File: src/rtl/ex_pipe_ctrl_if.sv
// Control bundle between the EX-stage hazard/stall scheduler and the pipeline.
// master: pipeline side (drives instruction/hazard info, receives controls)
// slave : scheduler side (ex_pipe_ctrl)
interface ex_pipe_ctrl_if #(
  parameter int unsigned LAT_W  = 6,
  parameter int unsigned PERF_W = 32
);
  // pipeline -> scheduler
  logic              ex_valid;
  logic [4:0]        ex_rd;
  logic              ex_mem_read;
  logic              ex_multicycle;
  logic [LAT_W-1:0]  ex_mc_latency;
  logic              id_valid;
  logic [4:0]        id_rs1;
  logic [4:0]        id_rs2;
  logic              id_uses_rs1;
  logic              id_uses_rs2;
  logic              branch_taken;
  logic              mem_wait;
  // scheduler -> pipeline
  logic              stall_front;
  logic              id_flush;
  logic              id_ex_bubble;
  logic              id_ex_hold;
  logic              combined_stall;
  logic              ex_mem_hold;
  logic              execute_enable;
  logic              mc_busy;
  logic              mc_done;
  logic [PERF_W-1:0] stall_cycles;

  modport master (
    output ex_valid, ex_rd, ex_mem_read, ex_multicycle, ex_mc_latency,
           id_valid, id_rs1, id_rs2, id_uses_rs1, id_uses_rs2,
           branch_taken, mem_wait,
    input  stall_front, id_flush, id_ex_bubble, id_ex_hold, combined_stall,
           ex_mem_hold, execute_enable, mc_busy, mc_done, stall_cycles
  );

  modport slave (
    input  ex_valid, ex_rd, ex_mem_read, ex_multicycle, ex_mc_latency,
           id_valid, id_rs1, id_rs2, id_uses_rs1, id_uses_rs2,
           branch_taken, mem_wait,
    output stall_front, id_flush, id_ex_bubble, id_ex_hold, combined_stall,
           ex_mem_hold, execute_enable, mc_busy, mc_done, stall_cycles
  );
endinterface

File: src/rtl/ex_pipe_ctrl.sv
// EX-stage hazard and stall scheduler.
// Each cycle decides run / bubble / hold / flush for the EX stage, sequences
// multi-cycle (mul/div) ops with a latency counter, detects load-use hazards,
// applies taken-branch flushes and freezes the pipe on memory back-pressure.
// Ports: clk, reset (async, active-low), bus (ex_pipe_ctrl_if.slave).
// Controls are combinational from state + inputs; only state, mc_cnt and
// stall_cycles are registered.
module ex_pipe_ctrl #(
  parameter int unsigned LAT_W  = 6,
  parameter int unsigned PERF_W = 32
) (
  input  logic          clk,
  input  logic          reset,
  ex_pipe_ctrl_if.slave bus
);

  typedef enum logic {RUN, MC_BUSY} state_t;

  state_t            state, state_d;
  logic [LAT_W-1:0]  mc_cnt, mc_cnt_d;
  logic [PERF_W-1:0] stall_cnt;
  logic              load_use;

  // Load-use: EX load writes a register the (valid) ID instruction reads.
  always_comb begin
    load_use = bus.ex_valid && bus.ex_mem_read && (bus.ex_rd != 5'd0) && bus.id_valid &&
               ((bus.id_uses_rs1 && (bus.id_rs1 == bus.ex_rd)) ||
                (bus.id_uses_rs2 && (bus.id_rs2 == bus.ex_rd)));
  end

  // State register and latency counter.
  always_ff @(posedge clk or negedge reset) begin
    if (!reset) begin
      state  <= RUN;
      mc_cnt <= '0;
    end else begin
      state  <= state_d;
      mc_cnt <= mc_cnt_d;
    end
  end

  // Next state and per-cycle controls, highest-priority condition first.
  always_comb begin
    state_d            = state;
    mc_cnt_d           = mc_cnt;
    bus.stall_front    = 1'b0;
    bus.id_flush       = 1'b0;
    bus.id_ex_bubble   = 1'b0;
    bus.id_ex_hold     = 1'b0;
    bus.combined_stall = 1'b0;
    bus.ex_mem_hold    = 1'b0;
    bus.execute_enable = 1'b0;
    bus.mc_busy        = 1'b0;
    bus.mc_done        = 1'b0;

    if (!reset) begin
      // inputs masked while in reset
    end else if (bus.mem_wait) begin
      // Whole pipe freezes; state and counter hold.
      bus.stall_front = 1'b1;
      bus.id_ex_hold  = 1'b1;
      bus.ex_mem_hold = 1'b1;
    end else if (state == MC_BUSY) begin
      bus.mc_busy = 1'b1;
      if (mc_cnt != '0) begin
        bus.stall_front    = 1'b1;
        bus.id_ex_hold     = 1'b1;
        bus.combined_stall = 1'b1;
        mc_cnt_d           = mc_cnt - LAT_W'(1);
      end else begin
        bus.mc_done        = 1'b1;
        bus.execute_enable = 1'b1;
        state_d            = RUN;
      end
    end else if (bus.ex_valid && bus.ex_multicycle && (bus.ex_mc_latency >= LAT_W'(2))) begin
      // Start cycle plus (latency-2) busy cycles plus the completion cycle.
      bus.stall_front    = 1'b1;
      bus.id_ex_hold     = 1'b1;
      bus.combined_stall = 1'b1;
      mc_cnt_d           = bus.ex_mc_latency - LAT_W'(2);
      state_d            = MC_BUSY;
    end else if (bus.ex_valid && bus.branch_taken) begin
      // ID holds a wrong-path instruction, so load-use is irrelevant here.
      bus.id_flush       = 1'b1;
      bus.id_ex_bubble   = 1'b1;
      bus.execute_enable = 1'b1;
    end else if (load_use) begin
      bus.stall_front    = 1'b1;
      bus.id_ex_bubble   = 1'b1;
      bus.execute_enable = 1'b1;
    end else begin
      bus.execute_enable = bus.ex_valid;
    end
  end

  // Stall-cycle performance counter, wraps freely.
  always_ff @(posedge clk or negedge reset) begin
    if (!reset) begin
      stall_cnt <= '0;
    end else if (bus.stall_front) begin
      stall_cnt <= stall_cnt + PERF_W'(1);
    end
  end

  assign bus.stall_cycles = stall_cnt;

endmodule

File: src/flat_wrapper.sv
// flat-port wrapper written by rule: the top's interface ports become plain ports
module ex_pipe_ctrl_flat 
#(
  parameter int unsigned LAT_W  = 6,
  parameter int unsigned PERF_W = 32
)
  (clk, reset, bus_ex_valid, bus_ex_rd, bus_ex_mem_read, bus_ex_multicycle, bus_ex_mc_latency, bus_id_valid, bus_id_rs1, bus_id_rs2, bus_id_uses_rs1, bus_id_uses_rs2, bus_branch_taken, bus_mem_wait, bus_stall_front, bus_id_flush, bus_id_ex_bubble, bus_id_ex_hold, bus_combined_stall, bus_ex_mem_hold, bus_execute_enable, bus_mc_busy, bus_mc_done, bus_stall_cycles);
  ex_pipe_ctrl_if #(.LAT_W(LAT_W), .PERF_W(PERF_W)) bus_i ();
  input  logic clk;
  input  logic reset;
  input wire logic [$bits(bus_i.ex_valid)-1:0] bus_ex_valid;
  input wire logic [$bits(bus_i.ex_rd)-1:0] bus_ex_rd;
  input wire logic [$bits(bus_i.ex_mem_read)-1:0] bus_ex_mem_read;
  input wire logic [$bits(bus_i.ex_multicycle)-1:0] bus_ex_multicycle;
  input wire logic [$bits(bus_i.ex_mc_latency)-1:0] bus_ex_mc_latency;
  input wire logic [$bits(bus_i.id_valid)-1:0] bus_id_valid;
  input wire logic [$bits(bus_i.id_rs1)-1:0] bus_id_rs1;
  input wire logic [$bits(bus_i.id_rs2)-1:0] bus_id_rs2;
  input wire logic [$bits(bus_i.id_uses_rs1)-1:0] bus_id_uses_rs1;
  input wire logic [$bits(bus_i.id_uses_rs2)-1:0] bus_id_uses_rs2;
  input wire logic [$bits(bus_i.branch_taken)-1:0] bus_branch_taken;
  input wire logic [$bits(bus_i.mem_wait)-1:0] bus_mem_wait;
  output wire logic [$bits(bus_i.stall_front)-1:0] bus_stall_front;
  output wire logic [$bits(bus_i.id_flush)-1:0] bus_id_flush;
  output wire logic [$bits(bus_i.id_ex_bubble)-1:0] bus_id_ex_bubble;
  output wire logic [$bits(bus_i.id_ex_hold)-1:0] bus_id_ex_hold;
  output wire logic [$bits(bus_i.combined_stall)-1:0] bus_combined_stall;
  output wire logic [$bits(bus_i.ex_mem_hold)-1:0] bus_ex_mem_hold;
  output wire logic [$bits(bus_i.execute_enable)-1:0] bus_execute_enable;
  output wire logic [$bits(bus_i.mc_busy)-1:0] bus_mc_busy;
  output wire logic [$bits(bus_i.mc_done)-1:0] bus_mc_done;
  output wire logic [$bits(bus_i.stall_cycles)-1:0] bus_stall_cycles;
  assign bus_i.ex_valid = bus_ex_valid;
  assign bus_i.ex_rd = bus_ex_rd;
  assign bus_i.ex_mem_read = bus_ex_mem_read;
  assign bus_i.ex_multicycle = bus_ex_multicycle;
  assign bus_i.ex_mc_latency = bus_ex_mc_latency;
  assign bus_i.id_valid = bus_id_valid;
  assign bus_i.id_rs1 = bus_id_rs1;
  assign bus_i.id_rs2 = bus_id_rs2;
  assign bus_i.id_uses_rs1 = bus_id_uses_rs1;
  assign bus_i.id_uses_rs2 = bus_id_uses_rs2;
  assign bus_i.branch_taken = bus_branch_taken;
  assign bus_i.mem_wait = bus_mem_wait;
  assign bus_stall_front = bus_i.stall_front;
  assign bus_id_flush = bus_i.id_flush;
  assign bus_id_ex_bubble = bus_i.id_ex_bubble;
  assign bus_id_ex_hold = bus_i.id_ex_hold;
  assign bus_combined_stall = bus_i.combined_stall;
  assign bus_ex_mem_hold = bus_i.ex_mem_hold;
  assign bus_execute_enable = bus_i.execute_enable;
  assign bus_mc_busy = bus_i.mc_busy;
  assign bus_mc_done = bus_i.mc_done;
  assign bus_stall_cycles = bus_i.stall_cycles;
  ex_pipe_ctrl #(.LAT_W(LAT_W), .PERF_W(PERF_W)) u_core (.clk(clk), .reset(reset), .bus(bus_i));
endmodule
File: config.mk
export PLATFORM = ihp-sg13g2
export DESIGN_NAME = ex_pipe_ctrl_flat
export DESIGN_NICKNAME = d
export VERILOG_FILES = /design/src/rtl/ex_pipe_ctrl_if.sv /design/src/rtl/ex_pipe_ctrl.sv /design/src/flat_wrapper.sv
export SDC_FILE = /design/constraint.sdc
export NUM_CORES = 1
export LEC_CHECK = 0
export BUFFER_PORTS_ARGS = -buffer_cell sg13g2_buf_1
export CAP_MARGIN = 25
export CORE_MARGIN = 22
export CORE_UTILIZATION = 56
export DETAILED_ROUTE_END_ITERATION = 12
export GPL_ROUTABILITY_DRIVEN = 0
export PLACE_DENSITY_LB_ADDON = 0.3
export SYNTH_ARGS = -nofsm -noshare
export SYNTH_HDL_FRONTEND = slang
export SYNTH_SLANG_ARGS = --single-unit
File: constraint.sdc
create_clock -name clk -period 3.14 [get_ports clk]
set_input_delay 0 -clock clk [delete_from_list [all_inputs] [get_ports clk]]
set_output_delay 0 -clock clk [all_outputs]
set_load 0.005 [all_outputs]
==> flow_summary.json, run 1 <==
{
  "outcome": "completed",
  "fin_util": 0.686,
  "crit_slowest_cell": "dfrbpq_1",
  "dr.first_iter.drc_count": 72,
  "fill_cells": 341,
  "hp-class": "primary input to flop",
  "holdWs_ns": 0.0348,
  "rows": 21,
  "detail-route-antenna-nets": 0,
  "hold_violations": 0,
  "seq_area_um2": 1910,
  "relSlewSlack": 0.898,
  "critPathKind": "flop to primary output",
  "clk_transition_reported_paths_ns": 0.04,
  "fin_nets": 336,
  "powerDensity_nw_per_um2": 268,
  "worstSkewPairLatency_ns": 0.22,
  "htree_levels": 3,
  "whs_endpoint": "u_core.mc_cnt[0]",
  "place_ws_ns": 1.42,
  "grt_setup_unrepaired": "no",
  "mostFrequentLayoutCells": "buf_1, dfrbpq_1, xnor2_1",
  "cap_viol_max_count": 0,
  "synthCells": 218,
  "fin_worst_skew_ns": 0.00405,
  "hold_path.startpoint": "bus_ex_mc_latency[0]",
  "grt_pass1_vias": 1794,
  "fin_crit_ns": 1.75,
  "nWellTaps": 0,
  "clock-sinks": 39,
  "cts_buffer_depth": 2,
  "ys_seq_elements": 39,
  "syn_nets": 249,
  "cts_tree": "built",
  "worst_pin_slew_ns": 0.255,
  "cp_cell_sequence": "nor3_2 -> nand4_1 -> and2_1 -> o21ai_1 -> nand2_2 -> buf_1 -> buf_1 -> buf_1",
  "cts_inserted_buffers": 9,
  "drv_fanout": 0,
  "cpMostUsedCell": "buf_1",
  "grt_first_pass_wirelength_um": 11400,
  "fin_ws_ns": 1.39,
  "initial_utilization": 0.591,
  "grt_usage": 0.0647,
  "synth.distinct_cells": 30,
  "vias_per_cell": 5.75,
  "synth.cell_area_um2": 3890,
  "rrSetupSlack_ns": 1.42,
  "final-setup-viol-count": 0,
  "path_delay_family": "simple AND/OR/NAND/NOR gates",
  "ys_warn_count": 1,
  "irDropWorstVdd_mv": 2.20,
  "placed_area_um2": 4390,
  "fmax_mhz": 572,
  "postCtsSetupRepairBufs": 0,
  "layout_commonest_cell": "buf_1",
  "drive_above_1_share": 0.0461,
  "r2r-start": "u_core.mc_cnt[0]",
  "worstPathMaxFanout": 8,
  "p_leak_nw": 147,
  "multiInputGateArea_um2": 1810,
  "slowest_delay_ns": 0.22,
  "yosysSeqAreaShare": 0.491,
  "vias": 1747,
  "die-width_um": 127,
  "synth_comb_area_leader": "simple AND/OR/NAND/NOR gates",
  "area_delta_synth_final_pct": 16.2,
  "routedWlPerCell_um": 24.2,
  "cts_hold_buf": 0,
  "cp.arrival_ns": 1.75,
  "required_ns": 3.14,
  "synth-compound-area-share": 0.0685,
  "n_antenna_cell": 0,
  "fin_setup_tns_ns": 0,
  "remaining_drc_errors": 0,
  "period_share": 0.556,
  "yosys-mux-area-fraction": 0,
  "io_buffers": 71,
  "fin_area_um2": 4530,
  "critPathBufInv": 3,
  "totalWireLength_um": 7350,
  "firstDrtPassIters": 4,
  "root_buffer": "buf_4",
  "antenna_found_initial": 0,
  "synthXorXnorAreaFrac": 0.168,
  "critPathLaunchType": "flop",
  "whs_path_depth": 3,
  "grt-ovfl-total": 0,
  "grt_max_degree": 9,
  "cp.depth": 8,
  "synth_simple_gate_area_frac": 0.229,
  "io_pins": 72,
  "coreArea_um2": 6590,
  "maxSlewViolCount": 0,
  "cts_resized": 0,
  "syn_avg_cell_area_um2": 17.9,
  "r2r_end": "u_core.bus.stall_cycles[23]",
  "reg2regPathDepth": 9,
  "fp.dieH_um": 127,
  "cp-end-kind": "primary output",
  "post-dp-hpwl_um": 6250,
  "dieArea_um2": 16200
}
==> cell type report <==
class                           instances  share of cell area
Inverter                                9              0.0108
Sequential cell                        39               0.422
Multi-Input combinational cell        161               0.401
Timing Repair Buffer                   85               0.136
Clock buffer                            9              0.0289
Clock inverter                          1             0.00120
==> worst max-delay path by stage <==
stage / slack, ns / from / end
2_1_floorplan: 1.76 / u_core.bus.stall_cycles[4] / u_core.bus.stall_cycles[31]
3_3_place_gp: 1.49 / u_core.mc_cnt[0] / u_core.bus.stall_cycles[20]
3_5_place_dp: 1.42 / u_core.mc_cnt[0] / u_core.bus.stall_cycles[23]
4_1_cts: 1.37 / u_core.mc_cnt[0] / bus_stall_front
5_1_grt: 1.16 / u_core.mc_cnt[0] / bus_stall_front
6_report: 1.39 / u_core.mc_cnt[0] / bus_stall_front
==> per-stage QoR <==
stage | power (mW) | instances
global placement | 1.01 | 294
CTS | 1.22 | 304
global route | 1.27 | 304
detailed placement | 1.01 | 294
floorplan | 0.938 | 218
finish | 1.21 | 304
==> cells in the mapped netlist <==
cell type,count,area (µm²)
dfrbpq_1,39,1910
a22oi_1,3,32.5
or2_1,1,9.07
nor3_2,1,16.3
nor2b_1,1,9.07
nand3b_1,2,25.4
and3_1,6,76.2
a21o_1,3,38.1
and2_1,12,109
a21oi_2,1,14.5
and3_2,1,12.7
nor3_1,1,9.07
buf_8,2,47.2
buf_2,1,9.07
nand2_2,1,10.9
o21ai_1,13,118
nand3_1,13,118
and4_1,6,87.1
inv_1,9,49.0
nor4_1,4,43.5
nand2_1,11,79.8
nor2_1,6,43.5
xnor2_1,31,450
buf_1,3,21.8
nand2b_1,4,36.3
nand4_1,18,196
buf_4,3,43.5
a21oi_1,7,63.5
and2_2,1,10.9
xor2_1,14,203
==> flip-flops by register name, indices dropped and copies added (netlist names) <==
| register | cells |
|---|---|
| u_core.mc_cnt | 6 |
| u_core.state | 1 |
| u_core.bus.stall_cycles | 32 |
==> routing by layer <==
metal | vias to the layer above | wire length (µm) | GRT usage
Metal1 | 962 | - | -
Metal2 | 773 | 4400 | 0.177
Metal3 | 12 | 2890 | 0.0928
Metal4 | 0 | 50 | 0
Metal5 | - | 0 | 0
==> power by group <==
part           internal [mW]  total, mW  switching (mW)
clock network          0.106      0.208           0.103
registers              0.775      0.819          0.0439
logic                 0.0750      0.185           0.110
total                  0.955       1.21           0.257
==> kinds of logic (layout without fill, tap and decap cells) <==
| group | count (synthesis) | in the layout |
|---|---|---|
| buffers and inverters | 18 | 104 |
| AOI/OAI and AO/OA | 27 | 27 |
| xor gates and xnor gates | 45 | 45 |
| and+or+nand+nor | 89 | 89 |
| DFF | 39 | 39 |
==> tightest hold or removal path, cell delays in order <==
cell and delay, ns:
buf_1 0.07, o21ai_1 0.09, o21ai_1 0.06
No activity file was read; power rests on OpenSTA's default activity.
==> run 2, diff against run 1 <==
Settings changed: CORE_UTILIZATION 56 to 52.
Clock period 3.14 ns to 1.75 ns, I/O delays scaled along.
==> flow_summary.json, run 2 (synthesis results as in run 1) <==
{
  "rows": 22,
  "worstPathMaxFanout": 7,
  "area_delta_synth_final_pct": 16.6,
  "io_pins": 72,
  "r2r-start": "u_core.bus.stall_cycles[4]",
  "dr_wl_metal3_um": 3230,
  "cts_resized": 0,
  "period_share": 0.873,
  "vias_per_cell": 5.73,
  "firstDrtPassIters": 4,
  "totalWireLength_um": 7630,
  "rrSetupSlack_ns": 0.22,
  "cp.arrival_ns": 1.63,
  "fin_total_pwr_mw": 2.19,
  "grt-ovfl-total": 0,
  "clock-sinks": 39,
  "final-setup-viol-count": 0,
  "critPathLaunchType": "flop",
  "routedWlPerCell_um": 24.9,
  "crit_end": "u_core.bus.stall_cycles[31]",
  "grt_setup_unrepaired": "no",
  "p_leak_nw": 182,
  "fill_cells": 395,
  "drt-metal2-wl_um": 4360,
  "wl_metal4_um": 43,
  "startpoint": "u_core.bus.stall_cycles[4]",
  "cp.depth": 7,
  "layout_commonest_cell": "buf_1",
  "worstSkewPairLatency_ns": 0.22,
  "vias": 1752,
  "grt_first_pass_wirelength_um": 11900,
  "r2r_end": "u_core.bus.stall_cycles[31]",
  "place_ws_ns": 0.222,
  "fin_area_um2": 4540,
  "clk_transition_reported_paths_ns": 0.04,
  "crit_slowest_cell": "dfrbpq_1",
  "io_buffers": 71,
  "fin_nets": 338,
  "path_delay_family": "simple AND/OR/NAND/NOR gates",
  "grt_usage": 0.0624,
  "grt_max_degree": 9,
  "reg2regPathDepth": 7,
  "root_buffer": "buf_4",
  "maxUsedRoutingLayer": "Metal4",
  "irDropWorstVdd_mv": 5.08,
  "cts_hold_buf": 0,
  "fin_ws_ns": 0.223,
  "powerDensity_nw_per_um2": 482,
  "detail-route-antenna-nets": 0,
  "relSlewSlack": 0.890,
  "fp.dieH_um": 131,
  "hold_violations": 0,
  "post-dp-hpwl_um": 6310,
  "nWellTaps": 0,
  "seq_area_um2": 1910,
  "cp-end-kind": "flop",
  "cpMostUsedCell": "and4_1",
  "cts_tree": "built",
  "fin_setup_tns_ns": 0,
  "slowest_delay_ns": 0.23,
  "critPathBufInv": 0,
  "hp-class": "primary input to flop",
  "critPathKind": "flop to flop",
  "dr.first_iter.drc_count": 45,
  "cp_cell_sequence": "and3_2 -> and4_1 -> and3_1 -> and2_1 -> and4_1 -> nand4_1 -> xnor2_1",
  "cts_inserted_buffers": 9,
  "multiInputGateArea_um2": 1810,
  "largest_reg_flops": 32,
  "whs_path_depth": 3,
  "coreArea_um2": 7190,
  "maxSlewViolCount": 0,
  "fin_util": 0.632,
  "die-width_um": 131,
  "required_ns": 1.85,
  "drive_above_1_share": 0.0458,
  "mostFrequentLayoutCells": "buf_1, dfrbpq_1, xnor2_1",
  "antenna_found_initial": 0,
  "fin_crit_ns": 1.53,
  "fin_worst_skew_ns": 0.00670,
  "initial_utilization": 0.542,
  "cts_buffer_depth": 2,
  "outcome": "completed",
  "fmax_mhz": 655,
  "remaining_drc_errors": 0,
  "htree_levels": 3,
  "placed_area_um2": 4400,
  "n_antenna_cell": 0,
  "worst_pin_slew_ns": 0.276,
  "postCtsSetupRepairBufs": 0,
  "dieArea_um2": 17000,
  "grt_pass1_vias": 1858,
  "drv_fanout": 0,
  "cap_viol_max_count": 0
}
==> run 2: power by group <==
part	internal [mW]	switching [mW]	total [mW]
clock network	0.190	0.195	0.385
logic	0.138	0.193	0.332
registers	1.39	0.0812	1.47
total	1.72	0.470	2.19
==> run 2: final cells by class <==
type / instances / share of cell area
Sequential cell: 39 / 0.421
Multi-Input combinational cell: 161 / 0.399
Timing Repair Buffer: 87 / 0.139
Clock buffer: 9 / 0.0288
Inverter: 9 / 0.0108
Clock inverter: 1 / 0.00120
==> run 2: routing by layer <==
layer / vias up / global-route usage
Metal1: 971 / -
Metal2: 771 / 0.162
Metal3: 10 / 0.0956
Metal4: 0 / 0
Metal5: - / 0
==> run 2: worst min-delay path by stage <==
| stage | startpoint | to |
|---|---|---|
| floorplan | reset | bus_ex_mem_hold |
| global placement | bus_branch_taken | bus_id_flush |
| detailed placement | bus_branch_taken | bus_id_flush |
| CTS | bus_ex_mc_latency[0] | u_core.mc_cnt[0] |
| global route | bus_ex_mc_latency[0] | u_core.mc_cnt[0] |
| finish | bus_ex_mc_latency[0] | u_core.mc_cnt[0] |
==> run 2: stage by stage <==
stage	std cells	hold slack [ns]
finish	306	0.00597
global route	306	0.0140
CTS	306	0.00380
detailed placement	296	0.221
global placement	296	0.221
floorplan	218	0.0583
==> run 2: worst reg2reg max path, delay by kind of cell (launching register included) <==
family,cells,stage delay [ns]
xor gates and xnor gates,1,0.12
DFF,1,0.23
and+or+nand+nor,6,1.07
==> run 3, diff against run 2 <==
Settings changed: CORE_ASPECT_RATIO set to 0.6, CORE_UTILIZATION 52 to 56.
Clock period 1.75 ns to 1.95 ns, I/O delays scaled along.
==> flow_summary.json, run 3 (synthesis results as in run 1) <==
{
  "outcome": "completed",
  "reg2regPathDepth": 8,
  "totalWireLength_um": 7820,
  "dr_wl_metal3_um": 3520,
  "fin_worst_skew_ns": 0.00438,
  "grt_max_degree": 9,
  "maxSlewViolCount": 0,
  "die-width_um": 152,
  "htree_levels": 3,
  "irDropWorstVdd_mv": 4.58,
  "r2r_end": "u_core.bus.stall_cycles[22]",
  "relSlewSlack": 0.899,
  "drive_above_1_share": 0.0462,
  "cts_tree": "built",
  "cts_hold_buf": 0,
  "fin_nets": 335,
  "worst_pin_slew_ns": 0.253,
  "cts_buffer_depth": 2,
  "final-setup-viol-count": 0,
  "dieArea_um2": 16500,
  "fin_setup_tns_ns": 0,
  "fin_area_um2": 4520,
  "hp-class": "primary input to flop",
  "cts_resized": 0,
  "post-dp-hpwl_um": 6470,
  "fin_crit_ns": 1.73,
  "powerDensity_nw_per_um2": 436,
  "rrSetupSlack_ns": 0.22,
  "layout_commonest_cell": "buf_1",
  "drv_fanout": 0,
  "fill_cells": 318,
  "coreArea_um2": 6500,
  "required_ns": 2.04,
  "initial_utilization": 0.599,
  "largest_reg_flops": 32,
  "fmax_mhz": 579,
  "clock-sinks": 39,
  "grt_setup_unrepaired": "no",
  "nWellTaps": 0,
  "hold_violations": 0,
  "place_ws_ns": 0.253,
  "postCtsSetupRepairBufs": 0,
  "whs_path_depth": 3,
  "io_buffers": 71,
  "grt_usage": 0.0656,
  "detail-route-antenna-nets": 0,
  "hold_path.startpoint": "bus_ex_mc_latency[0]",
  "cts_inserted_buffers": 9,
  "antenna_found_initial": 0,
  "wl_metal4_um": 60,
  "fin_ws_ns": 0.223,
  "grt_first_pass_wirelength_um": 12200,
  "n_antenna_cell": 0,
  "io_pins": 72,
  "worstSkewPairLatency_ns": 0.22,
  "critPathKind": "flop to flop",
  "cap_viol_max_count": 0,
  "whs_endpoint": "u_core.mc_cnt[0]",
  "remaining_drc_errors": 0,
  "period_share": 0.886,
  "dr.first_iter.drc_count": 58,
  "grt_pass1_vias": 1905,
  "critPathLaunchType": "flop",
  "r2r-start": "u_core.mc_cnt[0]",
  "mostFrequentLayoutCells": "buf_1, dfrbpq_1, xnor2_1",
  "cp.arrival_ns": 1.81,
  "routedWlPerCell_um": 25.8,
  "root_buffer": "buf_4",
  "p_leak_nw": 145,
  "drt-metal2-wl_um": 4240,
  "firstDrtPassIters": 4,
  "area_delta_synth_final_pct": 16.0,
  "holdWs_ns": 0.0357,
  "rows": 16,
  "clk_transition_reported_paths_ns": 0.04,
  "grt-ovfl-total": 0,
  "cp-end-kind": "flop",
  "worstPathMaxFanout": 8,
  "vias_per_cell": 5.75,
  "vias": 1741,
  "fp.dieH_um": 109,
  "placed_area_um2": 4380
}
-- run 3: cell count changes in the layout (fill, tap and decap cells not counted) --
cell   before  now
buf_1      87   84
-- run 3: metrics by stage --
step	total power, mW	utilization	std cells
2_1_floorplan	1.51	-	218
3_3_place_gp	1.62	0.674	293
3_5_place_dp	1.64	0.674	293
4_1_cts	1.98	0.695	303
5_1_grt	2.05	0.695	303
6_report	1.97	0.695	303
-- run 3: per-layer routing --
metal	share of wire	track usage	vias to the layer above
Metal5	0	0	-
Metal4	0.0077	0	0
Metal3	0.45	0.108	11
Metal2	0.54	0.161	770
Metal1	-	-	960
-- run 3: area by class of cell --
class                      instances  area [µm²]  share of cell area
inverter                           9        49.0              0.0108
clock inverter                     1        5.44             0.00120
clock buffer                       9         131              0.0289
sequential                        39        1910               0.423
timing repair buffer              84         610               0.135
multi-input combinational        161        1810               0.401
-- run 3: worst max-delay path: stages (launching register included) --
cell and delay [ns]:
dfrbpq_1 0.22, nor3_2 0.25, nand4_1 0.24, and2_1 0.14
o21ai_1 0.19, nand2_2 0.19, buf_1 0.18, nand4_1 0.08
xnor2_1 0.10
-- run 3: worst max-delay path by stage --
stage	startpoint	end	slack (ns)	depth (start not counted)
floorplan	u_core.bus.stall_cycles[4]	u_core.bus.stall_cycles[31]	0.57	8
global placement	u_core.mc_cnt[0]	u_core.bus.stall_cycles[11]	0.41	8
detailed placement	u_core.mc_cnt[0]	u_core.bus.stall_cycles[18]	0.25	8
CTS	u_core.mc_cnt[0]	u_core.bus.stall_cycles[18]	0.24	8
global route	u_core.mc_cnt[0]	u_core.bus.stall_cycles[22]	0.09	8
finish	u_core.mc_cnt[0]	u_core.bus.stall_cycles[22]	0.22	8
-- run 3: power breakdown --
group	internal (mW)	switching, mW	total (mW)
logic	0.119	0.185	0.304
registers	1.25	0.0772	1.32
clock network	0.170	0.170	0.340
